$ cat src/rtl/pc_pkg.sv
// rtl/pc_pkg.sv - shared types for the program-counter unit
package pc_pkg;

    typedef enum logic {
        PC_RUN    = 1'b0,
        PC_HALTED = 1'b1
    } pc_state_e;

    typedef enum logic [2:0] {
        SRC_REDIR,
        SRC_HOLD,
        SRC_RET,
        SRC_CALL,
        SRC_SEQ
    } pc_src_e;

endpackage

$ cat src/rtl/pc_if.sv
// rtl/pc_if.sv - fetch/redirect control bundle between the pipeline and the PC unit
interface pc_if #(
    parameter int WIDTH = 16
);
    logic             stall;
    logic             halt;
    logic             redirect_valid;
    logic [WIDTH-1:0] redirect_target;
    logic             call_valid;
    logic [WIDTH-1:0] call_target;
    logic             ret_valid;
    logic [WIDTH-1:0] pc;
    logic [WIDTH-1:0] pc_plus;
    logic             halted;
    logic             ras_empty;
    logic             ras_full;
    logic             ras_underflow;

    modport master (
        output stall, halt, redirect_valid, redirect_target,
               call_valid, call_target, ret_valid,
        input  pc, pc_plus, halted, ras_empty, ras_full, ras_underflow
    );

    modport slave (
        input  stall, halt, redirect_valid, redirect_target,
               call_valid, call_target, ret_valid,
        output pc, pc_plus, halted, ras_empty, ras_full, ras_underflow
    );
endinterface

$ cat src/rtl/pc_ras.sv
// rtl/pc_ras.sv - circular return-address stack, oldest entry overwritten when full
module pc_ras #(
    parameter int WIDTH = 16,
    parameter int DEPTH = 4
) (
    input  logic             clk,
    input  logic             rst_n,
    input  logic             push,
    input  logic             pop,
    input  logic [WIDTH-1:0] push_data,
    output logic [WIDTH-1:0] top_data,
    output logic             empty,
    output logic             full
);
    localparam int PW = $clog2(DEPTH);
    localparam int CW = PW + 1;

    logic [WIDTH-1:0] mem [DEPTH];
    logic [PW-1:0]    top_ptr;
    logic [CW-1:0]    count;
    logic             do_pop;
    logic             do_push;

    assign do_pop  = pop && !empty;
    assign do_push = push && !pop;

    // top_ptr addresses the newest entry; a push on a full stack lands on the oldest slot
    always_ff @(posedge clk or negedge rst_n) begin
        if (!rst_n) begin
            top_ptr <= '0;
            count   <= '0;
        end else if (do_pop) begin
            top_ptr <= top_ptr - PW'(1);
            count   <= count - CW'(1);
        end else if (do_push) begin
            top_ptr <= top_ptr + PW'(1);
            if (!full) begin
                count <= count + CW'(1);
            end
        end
    end

    always_ff @(posedge clk) begin
        if (do_push) begin
            mem[top_ptr + PW'(1)] <= push_data;
        end
    end

    assign top_data = mem[top_ptr];
    assign empty    = (count == '0);
    assign full     = (count == CW'(DEPTH));

endmodule

$ cat src/rtl/pc_unit.sv
// rtl/pc_unit.sv - fetch PC register with priority next-PC select, RAS and RUN/HALTED control
module pc_unit
    import pc_pkg::*;
#(
    parameter int               WIDTH     = 16,
    parameter int               INC       = 2,
    parameter logic [WIDTH-1:0] RESET_VEC = '0,
    parameter int               RAS_DEPTH = 4
) (
    input logic  clk,
    input logic  rst_n,
    pc_if.slave  bus
);
    localparam logic [WIDTH-1:0] INC_W = WIDTH'(INC);

    pc_state_e        state_q, state_d;
    pc_src_e          src;
    logic [WIDTH-1:0] pc_q, pc_d, pc_plus, ras_top;
    logic             ras_push, ras_pop, ras_empty, ras_full;
    logic             underflow_q, underflow_set;

    assign pc_plus = pc_q + INC_W;

    pc_ras #(
        .WIDTH (WIDTH),
        .DEPTH (RAS_DEPTH)
    ) u_ras (
        .clk       (clk),
        .rst_n     (rst_n),
        .push      (ras_push),
        .pop       (ras_pop),
        .push_data (pc_plus),
        .top_data  (ras_top),
        .empty     (ras_empty),
        .full      (ras_full)
    );

    always_ff @(posedge clk or negedge rst_n) begin
        if (!rst_n) begin
            state_q     <= PC_RUN;
            pc_q        <= RESET_VEC;
            underflow_q <= 1'b0;
        end else begin
            state_q <= state_d;
            pc_q    <= pc_d;
            if (underflow_set) begin
                underflow_q <= 1'b1;
            end
        end
    end

    // HALTED only listens to redirect; in RUN the if-chain order is the selection priority
    always_comb begin
        state_d       = state_q;
        src           = SRC_SEQ;
        ras_push      = 1'b0;
        ras_pop       = 1'b0;
        underflow_set = 1'b0;
        unique case (state_q)
            PC_HALTED: begin
                if (bus.redirect_valid) begin
                    src     = SRC_REDIR;
                    state_d = PC_RUN;
                end else begin
                    src = SRC_HOLD;
                end
            end
            default: begin
                if (bus.redirect_valid) begin
                    src = SRC_REDIR;
                end else if (bus.halt) begin
                    src     = SRC_HOLD;
                    state_d = PC_HALTED;
                end else if (bus.stall) begin
                    src = SRC_HOLD;
                end else if (bus.ret_valid) begin
                    if (!ras_empty) begin
                        src     = SRC_RET;
                        ras_pop = 1'b1;
                    end else begin
                        src           = SRC_SEQ;
                        underflow_set = 1'b1;
                    end
                end else if (bus.call_valid) begin
                    src      = SRC_CALL;
                    ras_push = 1'b1;
                end else begin
                    src = SRC_SEQ;
                end
            end
        endcase
    end

    always_comb begin
        pc_d = pc_q;
        case (src)
            SRC_REDIR: pc_d = bus.redirect_target;
            SRC_HOLD:  pc_d = pc_q;
            SRC_RET:   pc_d = ras_top;
            SRC_CALL:  pc_d = bus.call_target;
            SRC_SEQ:   pc_d = pc_plus;
            default:   pc_d = pc_q;
        endcase
    end

    assign bus.pc            = rst_n ? pc_q : RESET_VEC;
    assign bus.pc_plus       = pc_plus;
    assign bus.halted        = (state_q == PC_HALTED);
    assign bus.ras_empty     = ras_empty;
    assign bus.ras_full      = ras_full;
    assign bus.ras_underflow = underflow_q;

endmodule
$ cat src/flat_wrapper.sv
// flat-port wrapper written by rule: the top's interface ports become plain ports
module pc_unit_flat import pc_pkg::*;
#(
    parameter int               WIDTH     = 16,
    parameter int               INC       = 2,
    parameter logic [WIDTH-1:0] RESET_VEC = '0,
    parameter int               RAS_DEPTH = 4
)
  (clk, rst_n, bus_stall, bus_halt, bus_redirect_valid, bus_redirect_target, bus_call_valid, bus_call_target, bus_ret_valid, bus_pc, bus_pc_plus, bus_halted, bus_ras_empty, bus_ras_full, bus_ras_underflow);
  pc_if #(.WIDTH(WIDTH)) bus_i ();
  input logic clk;
  input logic rst_n;
  input wire logic [$bits(bus_i.stall)-1:0] bus_stall;
  input wire logic [$bits(bus_i.halt)-1:0] bus_halt;
  input wire logic [$bits(bus_i.redirect_valid)-1:0] bus_redirect_valid;
  input wire logic [$bits(bus_i.redirect_target)-1:0] bus_redirect_target;
  input wire logic [$bits(bus_i.call_valid)-1:0] bus_call_valid;
  input wire logic [$bits(bus_i.call_target)-1:0] bus_call_target;
  input wire logic [$bits(bus_i.ret_valid)-1:0] bus_ret_valid;
  output wire logic [$bits(bus_i.pc)-1:0] bus_pc;
  output wire logic [$bits(bus_i.pc_plus)-1:0] bus_pc_plus;
  output wire logic [$bits(bus_i.halted)-1:0] bus_halted;
  output wire logic [$bits(bus_i.ras_empty)-1:0] bus_ras_empty;
  output wire logic [$bits(bus_i.ras_full)-1:0] bus_ras_full;
  output wire logic [$bits(bus_i.ras_underflow)-1:0] bus_ras_underflow;
  assign bus_i.stall = bus_stall;
  assign bus_i.halt = bus_halt;
  assign bus_i.redirect_valid = bus_redirect_valid;
  assign bus_i.redirect_target = bus_redirect_target;
  assign bus_i.call_valid = bus_call_valid;
  assign bus_i.call_target = bus_call_target;
  assign bus_i.ret_valid = bus_ret_valid;
  assign bus_pc = bus_i.pc;
  assign bus_pc_plus = bus_i.pc_plus;
  assign bus_halted = bus_i.halted;
  assign bus_ras_empty = bus_i.ras_empty;
  assign bus_ras_full = bus_i.ras_full;
  assign bus_ras_underflow = bus_i.ras_underflow;
  pc_unit #(.WIDTH(WIDTH), .INC(INC), .RESET_VEC(RESET_VEC), .RAS_DEPTH(RAS_DEPTH)) u_core (.clk(clk), .rst_n(rst_n), .bus(bus_i));
endmodule
$ cat config.mk
export PLATFORM = asap7
export DESIGN_NAME = pc_unit_flat
export DESIGN_NICKNAME = d
export VERILOG_FILES = /design/src/rtl/pc_pkg.sv /design/src/rtl/pc_if.sv /design/src/rtl/pc_ras.sv /design/src/rtl/pc_unit.sv /design/src/flat_wrapper.sv
export SDC_FILE = /design/constraint.sdc
export NUM_CORES = 1
export LEC_CHECK = 0
export ABC_CLOCK_PERIOD_IN_PS = 490
export BUFFER_PORTS_ARGS = -buffer_cell BUFx4_ASAP7_75t_R
export CAP_MARGIN = 10
export CORE_UTILIZATION = 45
export CORNER = TC
export CTS_CLUSTER_SIZE = 25
export DETAILED_ROUTE_END_ITERATION = 7
export MAX_ROUTING_LAYER = M5
export PLACE_DENSITY_LB_ADDON = 0.1
export SYNTH_ARGS = -nofsm -noshare
export SYNTH_HDL_FRONTEND = slang
export SYNTH_HIERARCHICAL = 1
export SYNTH_MINIMUM_KEEP_SIZE = 0
export SYNTH_SLANG_ARGS = --single-unit
$ cat constraint.sdc
# times in ps, capacitances in fF
create_clock -name clk -period 490 [get_ports clk]
set_input_delay 24.5 -clock clk [delete_from_list [all_inputs] [get_ports clk]]
set_output_delay 24.5 -clock clk [all_outputs]
set_load 5 [all_outputs]
==> flow_metrics.py, run 1 <==
metrics = {
    "outcome": {
        "status": "finished, final reports clean",
    },
    "routing": {
        "dr.pass1.iters": 3,
        "ant_nets": 0,
        "vias_per_cell": 6.95,
        "drc": 0,
        "routed_wl_microns": 1560,
        "first_iter_violations": 145,
        "num_vias": 5157,
        "wire_per_inst_microns": 2.10,
    },
    "synth": {
        "synth-async-reset-ratio_pct": 26.4,
        "ys_seq_elements": 87,
        "ys_seq_area_share_pct": 38.7,
        "netlist_area_sq_um": 70.7,
        "ys_warn_count": 34,
        "synthXorXnorAreaFrac_pct": 1.82,
        "synth_cells": 554,
        "synth.distinct_cells": 36,
        "synth-simple-area-share_pct": 25.0,
        "synth-compound-area-share_pct": 26.7,
        "avgSynthCellArea_sq_um": 0.128,
        "yosys.area_share.adder_pct": 0,
        "synth_comb_area_leader": "compound AO/OA/AOI/OAI gates",
        "synth-main-ff-cell": "DFFHQNx1",
    },
    "sta": {
        "rsz0062_at_grt": "false",
        "setup_viol": 0,
        "whs_ps": 4.29,
        "worst_slew_pin_slew_ps": 153,
        "min_period_over_period_pct": 94.2,
        "fin_ws_ps": 28.3,
        "relSlewSlack_pct": 52.3,
        "fin_skew_ps": 4.98,
        "period_minus_slack_ps": 462,
        "maxSlewViolCount": 0,
        "timing.fmax_mhz": 2170,
        "setup_tns_ps": 0,
        "hold_violations": 0,
    },
    "place": {
        "dp.cells": 713,
        "hpwl_microns": 1110,
        "io_buffer_count": 74,
        "gp_routability_congestion": 0.604,
        "post-place-ws_ps": 71.4,
    },
    "worst_setup_path": {
        "critical_path.max_fanout": 9,
        "required_ps": 466,
        "reg2reg_slack_ps": 64,
        "crit_path_start_kind": "flip-flop",
        "crit_type": "flip-flop to output pin",
        "timing.critical_path.to_type": "output pin",
        "arrival_ps": 437,
    },
    "floorplanning": {
        "die_w_microns": 14.5,
        "die_h_microns": 14.5,
        "dieArea_sq_um": 211,
        "core_sq_um": 155,
        "start_util_pct": 45.6,
        "io-pin-count": 75,
        "row_count": 46,
    },
    "grt": {
        "overflow": 0,
        "grt_pass1_wl_microns": 2440,
        "first_global_vias": 4903,
        "grt_use_total_pct": 11.9,
        "grt_max_degree": 33,
    },
    "finish": {
        "area_growth_pct": 16.4,
        "finalCoreUtilization_pct": 53.1,
        "multiInputGateArea_sq_um": 37.8,
        "diodes": 0,
        "layout-drive-gt1-share_pct": 41.4,
        "finalNetCount": 684,
        "final_cells": 742,
        "regArea_sq_um": 27.4,
        "fillers": 805,
    },
    "clock_tree": {
        "clock_latency_ps": 67,
        "clk_pin_slew_ps": 29,
        "cts_setup_buffers": 0,
        "cts_tree": "done",
        "cts_buffers": 9,
        "cts_max_path_buffers": 2,
        "cts_max_level": 3,
        "cts.sinks": 87,
        "ctsRootBufferMaster": "BUFx4",
        "cts-resized-gates": 0,
    },
    "power": {
        "ir_drop_uv": 3640,
        "leakagePower_uw": 0.0691,
        "powerDensity_mw_per_mm2": 11000,
    },
    "run": {
        "timing.max_cap.violations": 0,
    },
    "min_path": {
        "hold_path_class": "input port to flip-flop",
    },
}
what timing repair did:
item,in CTS,in global routing
hold endpoints to repair,31,3
hold buffers,10,3
setup endpoints to repair,0,0
through the flow:
stage	total power (uW)	cell area [sq um]
floorplan	717	71.6
global route	934	82.3
CTS	905	82.0
finish	902	82.3
detailed placement	783	79.5
global placement	779	79.5
critical path, cell delays in order (launching register included):
cell and delay (ps):
DFFASRHQNx1 96, OR4x2 71, OR4x1 71, OR3x2 52
XNOR2x2 39, BUFx4 34
state kept, by name, summed over array words and instances, names as in the netlist:
signal                    count
u_core/u_ras/mem             64
u_core/pc_q                  16
u_core/u_ras/count            3
u_core/u_ras/top_ptr          2
u_core/bus.halted             1
u_core/bus.ras_underflow      1
cell type report:
class | count | share of cell area [%]
multi-input cells | 379 | 46.0
flip-flops and latches | 87 | 33.3
repair buffers | 93 | 11.2
well taps | 92 | 3.26
inverters | 52 | 2.87
clock buffers | 11 | 1.35
tie cells | 23 | 1.22
clock inverters | 5 | 0.868
final timing paths:
kind                       depth (start not counted)                       to               startpoint
setup reg to reg                                   8  u_core/u_ras/mem[1][10]    u_core/u_ras/count[0]
hold reg to reg                                    1          u_core/pc_q[13]          u_core/pc_q[13]
setup / recovery                                   5          bus_pc_plus[15]           u_core/pc_q[1]
min in group asynchronous                          3           u_core/pc_q[2]                    rst_n
hold / removal                                     4          u_core/pc_q[13]  bus_redirect_target[13]
max in group asynchronous                          3           u_core/pc_q[5]                    rst_n
cells in the mapped netlist (2+ instances only):
cell,n,area (sq um)
BUFx2,19,1.39
BUFx6f,6,0.875
INVx1,50,2.19
XNOR2x2,7,1.12
AO222x2,2,0.350
AOI22x1,3,0.437
OR4x1,6,0.612
OA21x2,54,5.51
AOI21x1,3,0.350
BUFx3,9,0.787
NAND2x1,74,6.47
OR3x1,20,1.75
AO21x1,44,3.85
AND3x1,4,0.350
OR4x2,3,0.350
AND2x2,37,3.24
NOR2x1,23,2.01
DFFHQNx1,64,18.7
DFFASRHQNx1,23,8.72
AO221x1,10,1.46
TIEHIx1,2,0.0875
OAI21x1,21,2.45
AO32x1,11,1.28
OA211x2,21,2.45
OR2x2,26,2.27
AND2x4,2,0.292
power breakdown:
part,switching [uW],leakage (uW),internal [uW]
sequential,58.2,0.0181,309
combinational,194,0.0491,215
clock,81.0,0.00189,45.3
logic make-up after synthesis:
kind of cell / after synthesis
buf+inv: 86
xor+xnor: 8
other cells: 2
compound gates: 173
flops: 87
simple gates: 198
layer usage:
metal / wire, microns / up-vias / track usage [%] / part of all wire (%)
M4: 103 / 58 / 1.93 / 6.6
M7: 0 / - / - / 0
M5: 58 / 0 / 3.13 / 3.7
M1: - / 2031 / - / -
M2: 623 / 2803 / 20.7 / 40
M6: 0 / 0 / - / 0
M3: 774 / 265 / 18.7 / 50
cell usage in the layout (no fill, tap or decap), types with 2 or more instances in the layout:
master / Yosys / routed
BUFx4: 0 / 83
NAND2x1: 74 / 74
DFFHQNx1: 64 / 64
OA21x2: 54 / 54
INVx1: 50 / 50
AO21x1: 44 / 44
AND2x2: 37 / 37
OR2x2: 26 / 26
NOR2x1: 23 / 23
DFFASRHQNx1: 23 / 23
TIEHIx1: 2 / 23
OAI21x1: 21 / 21
OA211x2: 21 / 21
OR3x1: 20 / 20
BUFx2: 19 / 14
AO32x1: 11 / 11
AO221x1: 10 / 10
XNOR2x2: 7 / 7
OR4x1: 6 / 6
AND3x1: 4 / 4
INVx3: 1 / 3
OR4x2: 3 / 3
AOI21x1: 3 / 3
AOI22x1: 3 / 3
BUFx3: 9 / 3
BUFx6f: 6 / 3
INVx5: 1 / 2
AND2x4: 2 / 2
AO222x2: 2 / 2
Power figures use the tool's default switching activity.
==> inputs of run 2 (changes only) <==
--- a/config.mk
+++ b/config.mk
@@ -5,6 +5,7 @@
 export SDC_FILE = /design/constraint.sdc
 export NUM_CORES = 1
 export LEC_CHECK = 0
+export ABC_AREA = 1
 export ABC_CLOCK_PERIOD_IN_PS = 490
 export BUFFER_PORTS_ARGS = -buffer_cell BUFx4_ASAP7_75t_R
 export CAP_MARGIN = 10
==> run 2 against run 1 <==
Against the previous run: maximum frequency up 8.9%; setup slack better by 38 ps; design area up 6.5%; synthesized cell count up 10%; total power up 14%; non-clock buffer count up 6; register-to-register slack better by 29 ps; final cell count up 9.3%; first-iteration DRC count down 28%; synthesized area up 8.2%; sequential share of layout area down 2.0 points; critical path depth up 2.
==> flow_metrics.py, run 2 <==
metrics = {
    "sta": {
        "maxSlewViolCount": 0,
        "setup_viol": 0,
        "setup_tns_ps": 0,
        "timing.fmax_mhz": 2360,
        "min_period_over_period_pct": 86.5,
        "relSlewSlack_pct": 43.9,
        "period_minus_slack_ps": 424,
        "rsz0062_at_grt": "false",
        "fin_skew_ps": 4.09,
        "worst_slew_pin_slew_ps": 180,
        "hold_violations": 0,
    },
    "finish": {
        "area_growth_pct": 14.5,
        "layout-drive-gt1-share_pct": 25.5,
        "biggestRegsByFlops": "u_core/u_ras/mem: 64 flops, u_core/pc_q: 16 flops, u_core/u_ras/count: 3 flops",
        "final_cell_area_sq_um": 87.6,
        "diodes": 0,
        "finalNetCount": 751,
        "final_cell_mix": "NOR2x1, INVx1, AO21x1",
        "largest_reg_flops": 64,
        "multiInputGateArea_sq_um": 40.9,
        "fillers": 896,
        "max_flop_register": "u_core/u_ras/mem",
        "layout_commonest_cell": "NOR2x1",
        "regArea_sq_um": 27.4,
    },
    "synth": {
        "ys_seq_elements": 87,
        "synth.distinct_cells": 39,
        "yosysMostFrequentCell": "NOR2x1",
        "ys_warn_count": 34,
        "netlist_area_sq_um": 76.5,
        "avgSynthCellArea_sq_um": 0.125,
        "synth-async-reset-ratio_pct": 26.4,
        "yosysTopAreaCell": "DFFHQNx1",
        "synth_top_area_share_pct": 24.4,
        "synth-main-ff-cell": "DFFHQNx1",
        "ys_top_cells_by_area": "DFFHQNx1, NOR2x1, DFFASRHQNx1",
        "ys_seq_area_share_pct": 35.8,
        "synth.top_cells.by_count": "NOR2x1, AO21x1, INVx1",
        "synth_cells": 611,
    },
    "routing": {
        "num_vias": 5187,
        "drc": 0,
        "vias_per_cell": 6.40,
        "dr.pass1.iters": 4,
        "ant_nets": 0,
        "wire_per_inst_microns": 1.89,
        "first_iter_violations": 105,
        "routed_wl_microns": 1530,
    },
    "grt": {
        "grt_max_degree": 38,
        "first_global_vias": 4948,
        "grt_use_total_pct": 11.0,
        "grt_pass1_wl_microns": 2450,
        "overflow": 0,
    },
    "power": {
        "ir_drop_uv": 2820,
        "leakagePower_uw": 0.0662,
        "powerDensity_mw_per_mm2": 11700,
    },
    "worst_setup_path": {
        "r2r-end": "u_core/u_ras/mem[1][12]",
        "reg2reg_slack_ps": 92,
        "arrival_ps": 399,
        "crit_path_max_incr_delay_ps": 105,
        "critPathSlowestCell": "DFFASRHQNx1",
        "timing.critical_path.to_type": "output pin",
        "cp_cell_sequence": "NOR2x2 > NAND2x2 > NOR2x1 > NAND2x2 > NOR3x1 > OR2x2 > BUFx4",
        "crit_path_start_kind": "flip-flop",
        "crit_type": "flip-flop to output pin",
        "critical_path.max_fanout": 10,
        "required_ps": 466,
        "worstRegToRegCells": 10,
        "r2r_start": "u_core/bus.halted",
        "critPathMostFrequentCell": "NAND2x2",
    },
    "floorplanning": {
        "row_count": 47,
        "io-pin-count": 75,
        "core_sq_um": 164,
        "start_util_pct": 46.5,
        "die_h_microns": 15.0,
        "die_w_microns": 15.0,
        "dieArea_sq_um": 226,
    },
    "min_path": {
        "holdPathStages": 5,
        "hold_path_class": "input port to flip-flop",
        "holdPathEnd": "u_core/pc_q[9]",
        "min-delay-start": "bus_call_target[9]",
    },
    "clock_tree": {
        "cts_max_path_buffers": 2,
        "cts_tree": "done",
        "cts_max_level": 3,
        "cts_buffers": 9,
        "clock_latency_ps": 64,
        "cts.sinks": 87,
        "ctsRootBufferMaster": "BUFx4",
        "cts-resized-gates": 0,
        "clk_pin_slew_ps": 27,
    },
    "place": {
        "gp_routability_congestion": 0.632,
        "io_buffer_count": 74,
        "placed_cell_area_sq_um": 84.1,
        "hpwl_microns": 1130,
    },
    "outcome": {
        "status": "finished, final reports clean",
    },
    "run": {
        "timing.max_cap.violations": 0,
    },
}
-- run 2: changes by cell type after synthesis, moves of 12 or more --
cell     delta
AND2x2     -23
AO21x1     +42
AO21x2     +14
AO22x1     +19
AOI21x1    +12
INVx1      +36
NAND2x1    -48
NOR2x1    +104
OA211x2    -21
OA21x2     -52
OR2x2      -24
OR3x1      -19
-- run 2: kinds of logic after synthesis --
kind of cell | synth area share (%)
buf+inv | 10.6
other cells | 0.114
simple gates | 27.0
xor+xnor | 2.10
flops | 35.8
compound gates | 24.5
-- run 2: worst max path at each step --
stage,cells past startpoint,slack [ps],start,end
final,7,66,u_core/pc_q[1],bus_pc_plus[15]
after global routing,7,45,u_core/pc_q[1],bus_pc_plus[15]
after CTS,7,63,u_core/pc_q[1],bus_pc_plus[15]
after detailed placement,10,101,u_core/bus.halted,u_core/u_ras/mem[2][10]
after global placement,9,104,u_core/bus.halted,u_core/u_ras/mem[2][8]
after floorplan,11,71,u_core/u_ras/count[2],u_core/u_ras/count[0]
-- run 2: where the power goes --
| part | internal [uW] | total, uW | switching [uW] |
|---|---|---|---|
| combinational | 237 | 467 | 231 |
| sequential | 347 | 421 | 74.1 |
| clock | 69.3 | 141 | 72.0 |
| total | 653 | 1030 | 377 |
-- run 2: worst max-delay path, delay by kind of cell, from the launching register on --
| kind | cells | cell delay (ps) |
|---|---|---|
| simple gates | 6 | 188 |
| flops | 1 | 105 |
| buf+inv | 1 | 35 |
-- run 2: layout make-up --
class	count	area share, %
clock inverters	1	0.0832
well taps	94	3.13
tie cells	23	1.15
multi-input cells	401	46.7
flip-flops and latches	87	31.3
clock buffers	15	2.11
inverters	91	4.73
repair buffers	99	10.8
-- run 2: per-layer routing --
layer | global-route usage (%) | wire length, microns | part of all wire [%] | up-vias
M7 | - | 0 | 0 | -
M6 | - | 0 | 0 | 0
M5 | 2.90 | 50 | 3.3 | 0
M4 | 1.55 | 79 | 5.2 | 46
M3 | 16.0 | 688 | 45 | 195
M2 | 21.1 | 712 | 47 | 2813
M1 | - | - | - | 2133
-- run 2: per-stage QoR --
stage | worst slack [ps] | power, uW | std cells | hold slack [ps] | util (%)
final | 66.2 | 1030 | 811 | 3.14 | 53.3
after global routing | 45.4 | 1070 | 811 | 0.0538 | 53.3
after CTS | 62.7 | 1030 | 805 | 0.373 | 53.0
after detailed placement | 101 | 893 | 773 | 37.9 | 51.1
after global placement | 104 | 889 | 773 | 38.1 | 51.1
after floorplan | 70.8 | 828 | 632 | 3.34 | -
-- run 2: repair_timing --
action | CTS | global route
hold endpoints to repair | 31 | 6
hold buffers | 16 | 6
setup buffers | 0 | 0
==> inputs of run 3 (changes only) <==
--- a/config.mk
+++ b/config.mk
@@ -9,7 +9,7 @@
 export ABC_CLOCK_PERIOD_IN_PS = 490
 export BUFFER_PORTS_ARGS = -buffer_cell BUFx4_ASAP7_75t_R
 export CAP_MARGIN = 10
-export CORE_UTILIZATION = 45
+export CORE_UTILIZATION = 59
 export CORNER = TC
 export CTS_CLUSTER_SIZE = 25
 export DETAILED_ROUTE_END_ITERATION = 7
==> run 3 against run 2 <==
Against the previous run: die area down 21%; clock skew up 0.18 ps; global-route usage up 2.6 points; via count up 0.21%; hold slack better by 0.31 ps; utilization up 16 points; setup slack worse by 1.7 ps; first-iteration DRC count down 54%; sequential power up 2%; largest power group unchanged.
==> flow_metrics.py, run 3 (synthesized netlist as in run 2, its figures left out) <==
metrics = {
    "outcome": {
        "status": "finished, final reports clean",
    },
    "worst_setup_path": {
        "r2r_start": "u_core/u_ras/count[2]",
        "path_delay_family": "simple AND/OR/NAND/NOR gates",
        "reg2reg_slack_ps": 71,
        "critical_path.max_fanout": 10,
        "critPathSlowestCell": "DFFASRHQNx1",
        "arrival_ps": 401,
        "r2r-end": "u_core/u_ras/mem[1][8]",
        "path_buf_inv": 1,
        "crit_type": "flip-flop to output pin",
        "cp_cell_sequence": "NOR2x2 > NAND2x2 > NOR2x1 > NAND2x2 > NOR3x1 > OR2x2 > BUFx4",
        "crit_path_max_incr_delay_ps": 107,
        "crit_path_start_kind": "flip-flop",
        "required_ps": 466,
        "critPathMostFrequentCell": "NAND2x2",
        "worstRegToRegCells": 9,
        "timing.critical_path.to_type": "output pin",
    },
    "clock_tree": {
        "cts_max_path_buffers": 2,
        "cts.sinks": 87,
        "cts_buffers": 9,
        "cts_tree": "done",
        "clock_latency_ps": 65,
        "cts_max_level": 3,
        "cts_setup_buffers": 0,
        "clk_pin_slew_ps": 27,
        "ctsRootBufferMaster": "BUFx4",
    },
    "sta": {
        "rsz0062_at_grt": "false",
        "worst_slew_pin_slew_ps": 183,
        "min_period_over_period_pct": 86.8,
        "hold_violations": 0,
        "setup_tns_ps": 0,
        "relSlewSlack_pct": 42.7,
        "period_minus_slack_ps": 426,
        "setup_viol": 0,
        "fin_ws_ps": 64.4,
        "fin_skew_ps": 4.27,
        "timing.fmax_mhz": 2350,
        "maxSlewViolCount": 0,
    },
    "routing": {
        "vias_per_cell": 6.55,
        "drc": 0,
        "routed_wl_microns": 1470,
        "wire_per_inst_microns": 1.85,
        "num_vias": 5198,
        "wl_m2_microns": 638,
        "m4_length_microns": 108,
        "dr.pass1.iters": 3,
        "first_iter_violations": 48,
        "ant_nets": 0,
        "m3_length_microns": 680,
    },
    "place": {
        "hpwl_microns": 1080,
        "post-place-ws_ps": 81.6,
        "gp_routability_congestion": 0.591,
        "placed_cell_area_sq_um": 83.6,
        "io_buffer_count": 74,
    },
    "grt": {
        "grt_use_total_pct": 13.6,
        "grt_max_degree": 33,
        "first_global_vias": 4897,
        "grt_pass1_wl_microns": 2390,
        "overflow": 0,
    },
    "finish": {
        "biggestRegsByFlops": "u_core/u_ras/mem: 64 flops, u_core/pc_q: 16 flops, u_core/u_ras/count: 3 flops",
        "regArea_sq_um": 27.4,
        "final_cell_mix": "NOR2x1, INVx1, AO21x1",
        "layout-drive-gt1-share_pct": 25.0,
        "finalNetCount": 746,
        "multiInputGateArea_sq_um": 40.9,
        "area_growth_pct": 13.9,
        "layout_commonest_cell": "NOR2x1",
        "diodes": 0,
        "largest_reg_flops": 64,
        "fillers": 680,
        "final_cell_area_sq_um": 87.1,
        "max_flop_register": "u_core/u_ras/mem",
    },
    "power": {
        "comb_power_share_pct": 44.1,
        "powerDensity_mw_per_mm2": 11900,
        "p_sw_share_pct": 36.4,
        "clkPwrFrac_pct": 14.6,
        "leakagePower_uw": 0.0662,
        "p_seq_share_pct": 41.3,
        "intPower_uw": 661,
        "p_sw_uw": 378,
        "ir_drop_uv": 4390,
    },
    "floorplanning": {
        "io-pin-count": 75,
        "start_util_pct": 60.9,
        "dieArea_sq_um": 179,
        "core_sq_um": 126,
        "die_w_microns": 13.4,
        "row_count": 41,
        "die_h_microns": 13.4,
    },
    "min_path": {
        "holdPathEnd": "u_core/pc_q[15]",
        "min-delay-start": "bus_call_target[15]",
        "hold_path_class": "input port to flip-flop",
        "holdPathStages": 5,
    },
    "run": {
        "timing.max_cap.violations": 0,
    },
}
## run 3: changes by cell type in the layout (fill, tap and decap cells not counted), sizes merged
cell and change:
BUF -6, INV +1
## run 3: worst max path at each step
stage	cells past startpoint	startpoint	to
after floorplan	11	u_core/u_ras/count[2]	u_core/u_ras/count[0]
after global placement	9	u_core/u_ras/count[2]	u_core/u_ras/mem[2][8]
after global routing	7	u_core/pc_q[1]	bus_pc_plus[15]
after CTS	7	u_core/pc_q[1]	bus_pc_plus[15]
final	7	u_core/pc_q[1]	bus_pc_plus[15]
after detailed placement	9	u_core/u_ras/count[2]	u_core/u_ras/mem[1][14]
## run 3: worst reg2reg max path, stage delays in order (launching register included)
cell and delay, ps:
DFFASRHQNx1 86, INVx1 47, NOR2x1 35, NOR2x2 45, NAND2x1 18, INVx1 35
NOR2x2 35, AND3x4 54, NOR2x1 30, AO21x1 19
## run 3: layout make-up
type	count	share of cell area [%]
clock buffers	14	2.24
clock inverters	2	0.218
inverters	91	4.75
multi-input cells	401	47.0
flip-flops and latches	87	31.4
well taps	82	2.75
tie cells	23	1.16
repair buffers	94	10.4
## run 3: layer usage
layer  track usage [%]  part of all wire (%)
M7                   -                     0
M3                19.7                    46
M5                3.66                   3.1
M6                   -                     0
M2                25.9                    43
M4                1.87                   7.3
## run 3: power groups by stage
stage | registers [uW] | logic, uW | clock network, uW
floorplan | 418 | 410 | 0
global placement | 436 | 447 | 0
detailed placement | 438 | 454 | 0
CTS | 429 | 458 | 153
global route | 435 | 483 | 159
finish | 429 | 459 | 152
## run 3: repair_timing
item                                   CTS  global route
hold buffers                            15             3
resized for setup                        0             0
endpoints found under the hold margin   31             4
## run 3: stage by stage
step / hold slack (ps) / utilization (%) / total power (uW) / cells
detailed placement: 36.7 / 66.6 / 892 / 760
CTS: 0.0332 / 69.2 / 1040 / 791
finish: 3.45 / 69.4 / 1040 / 794
global route: 1.06 / 69.4 / 1080 / 794
floorplan: 3.34 / - / 828 / 632
global placement: 37.7 / 66.6 / 884 / 760
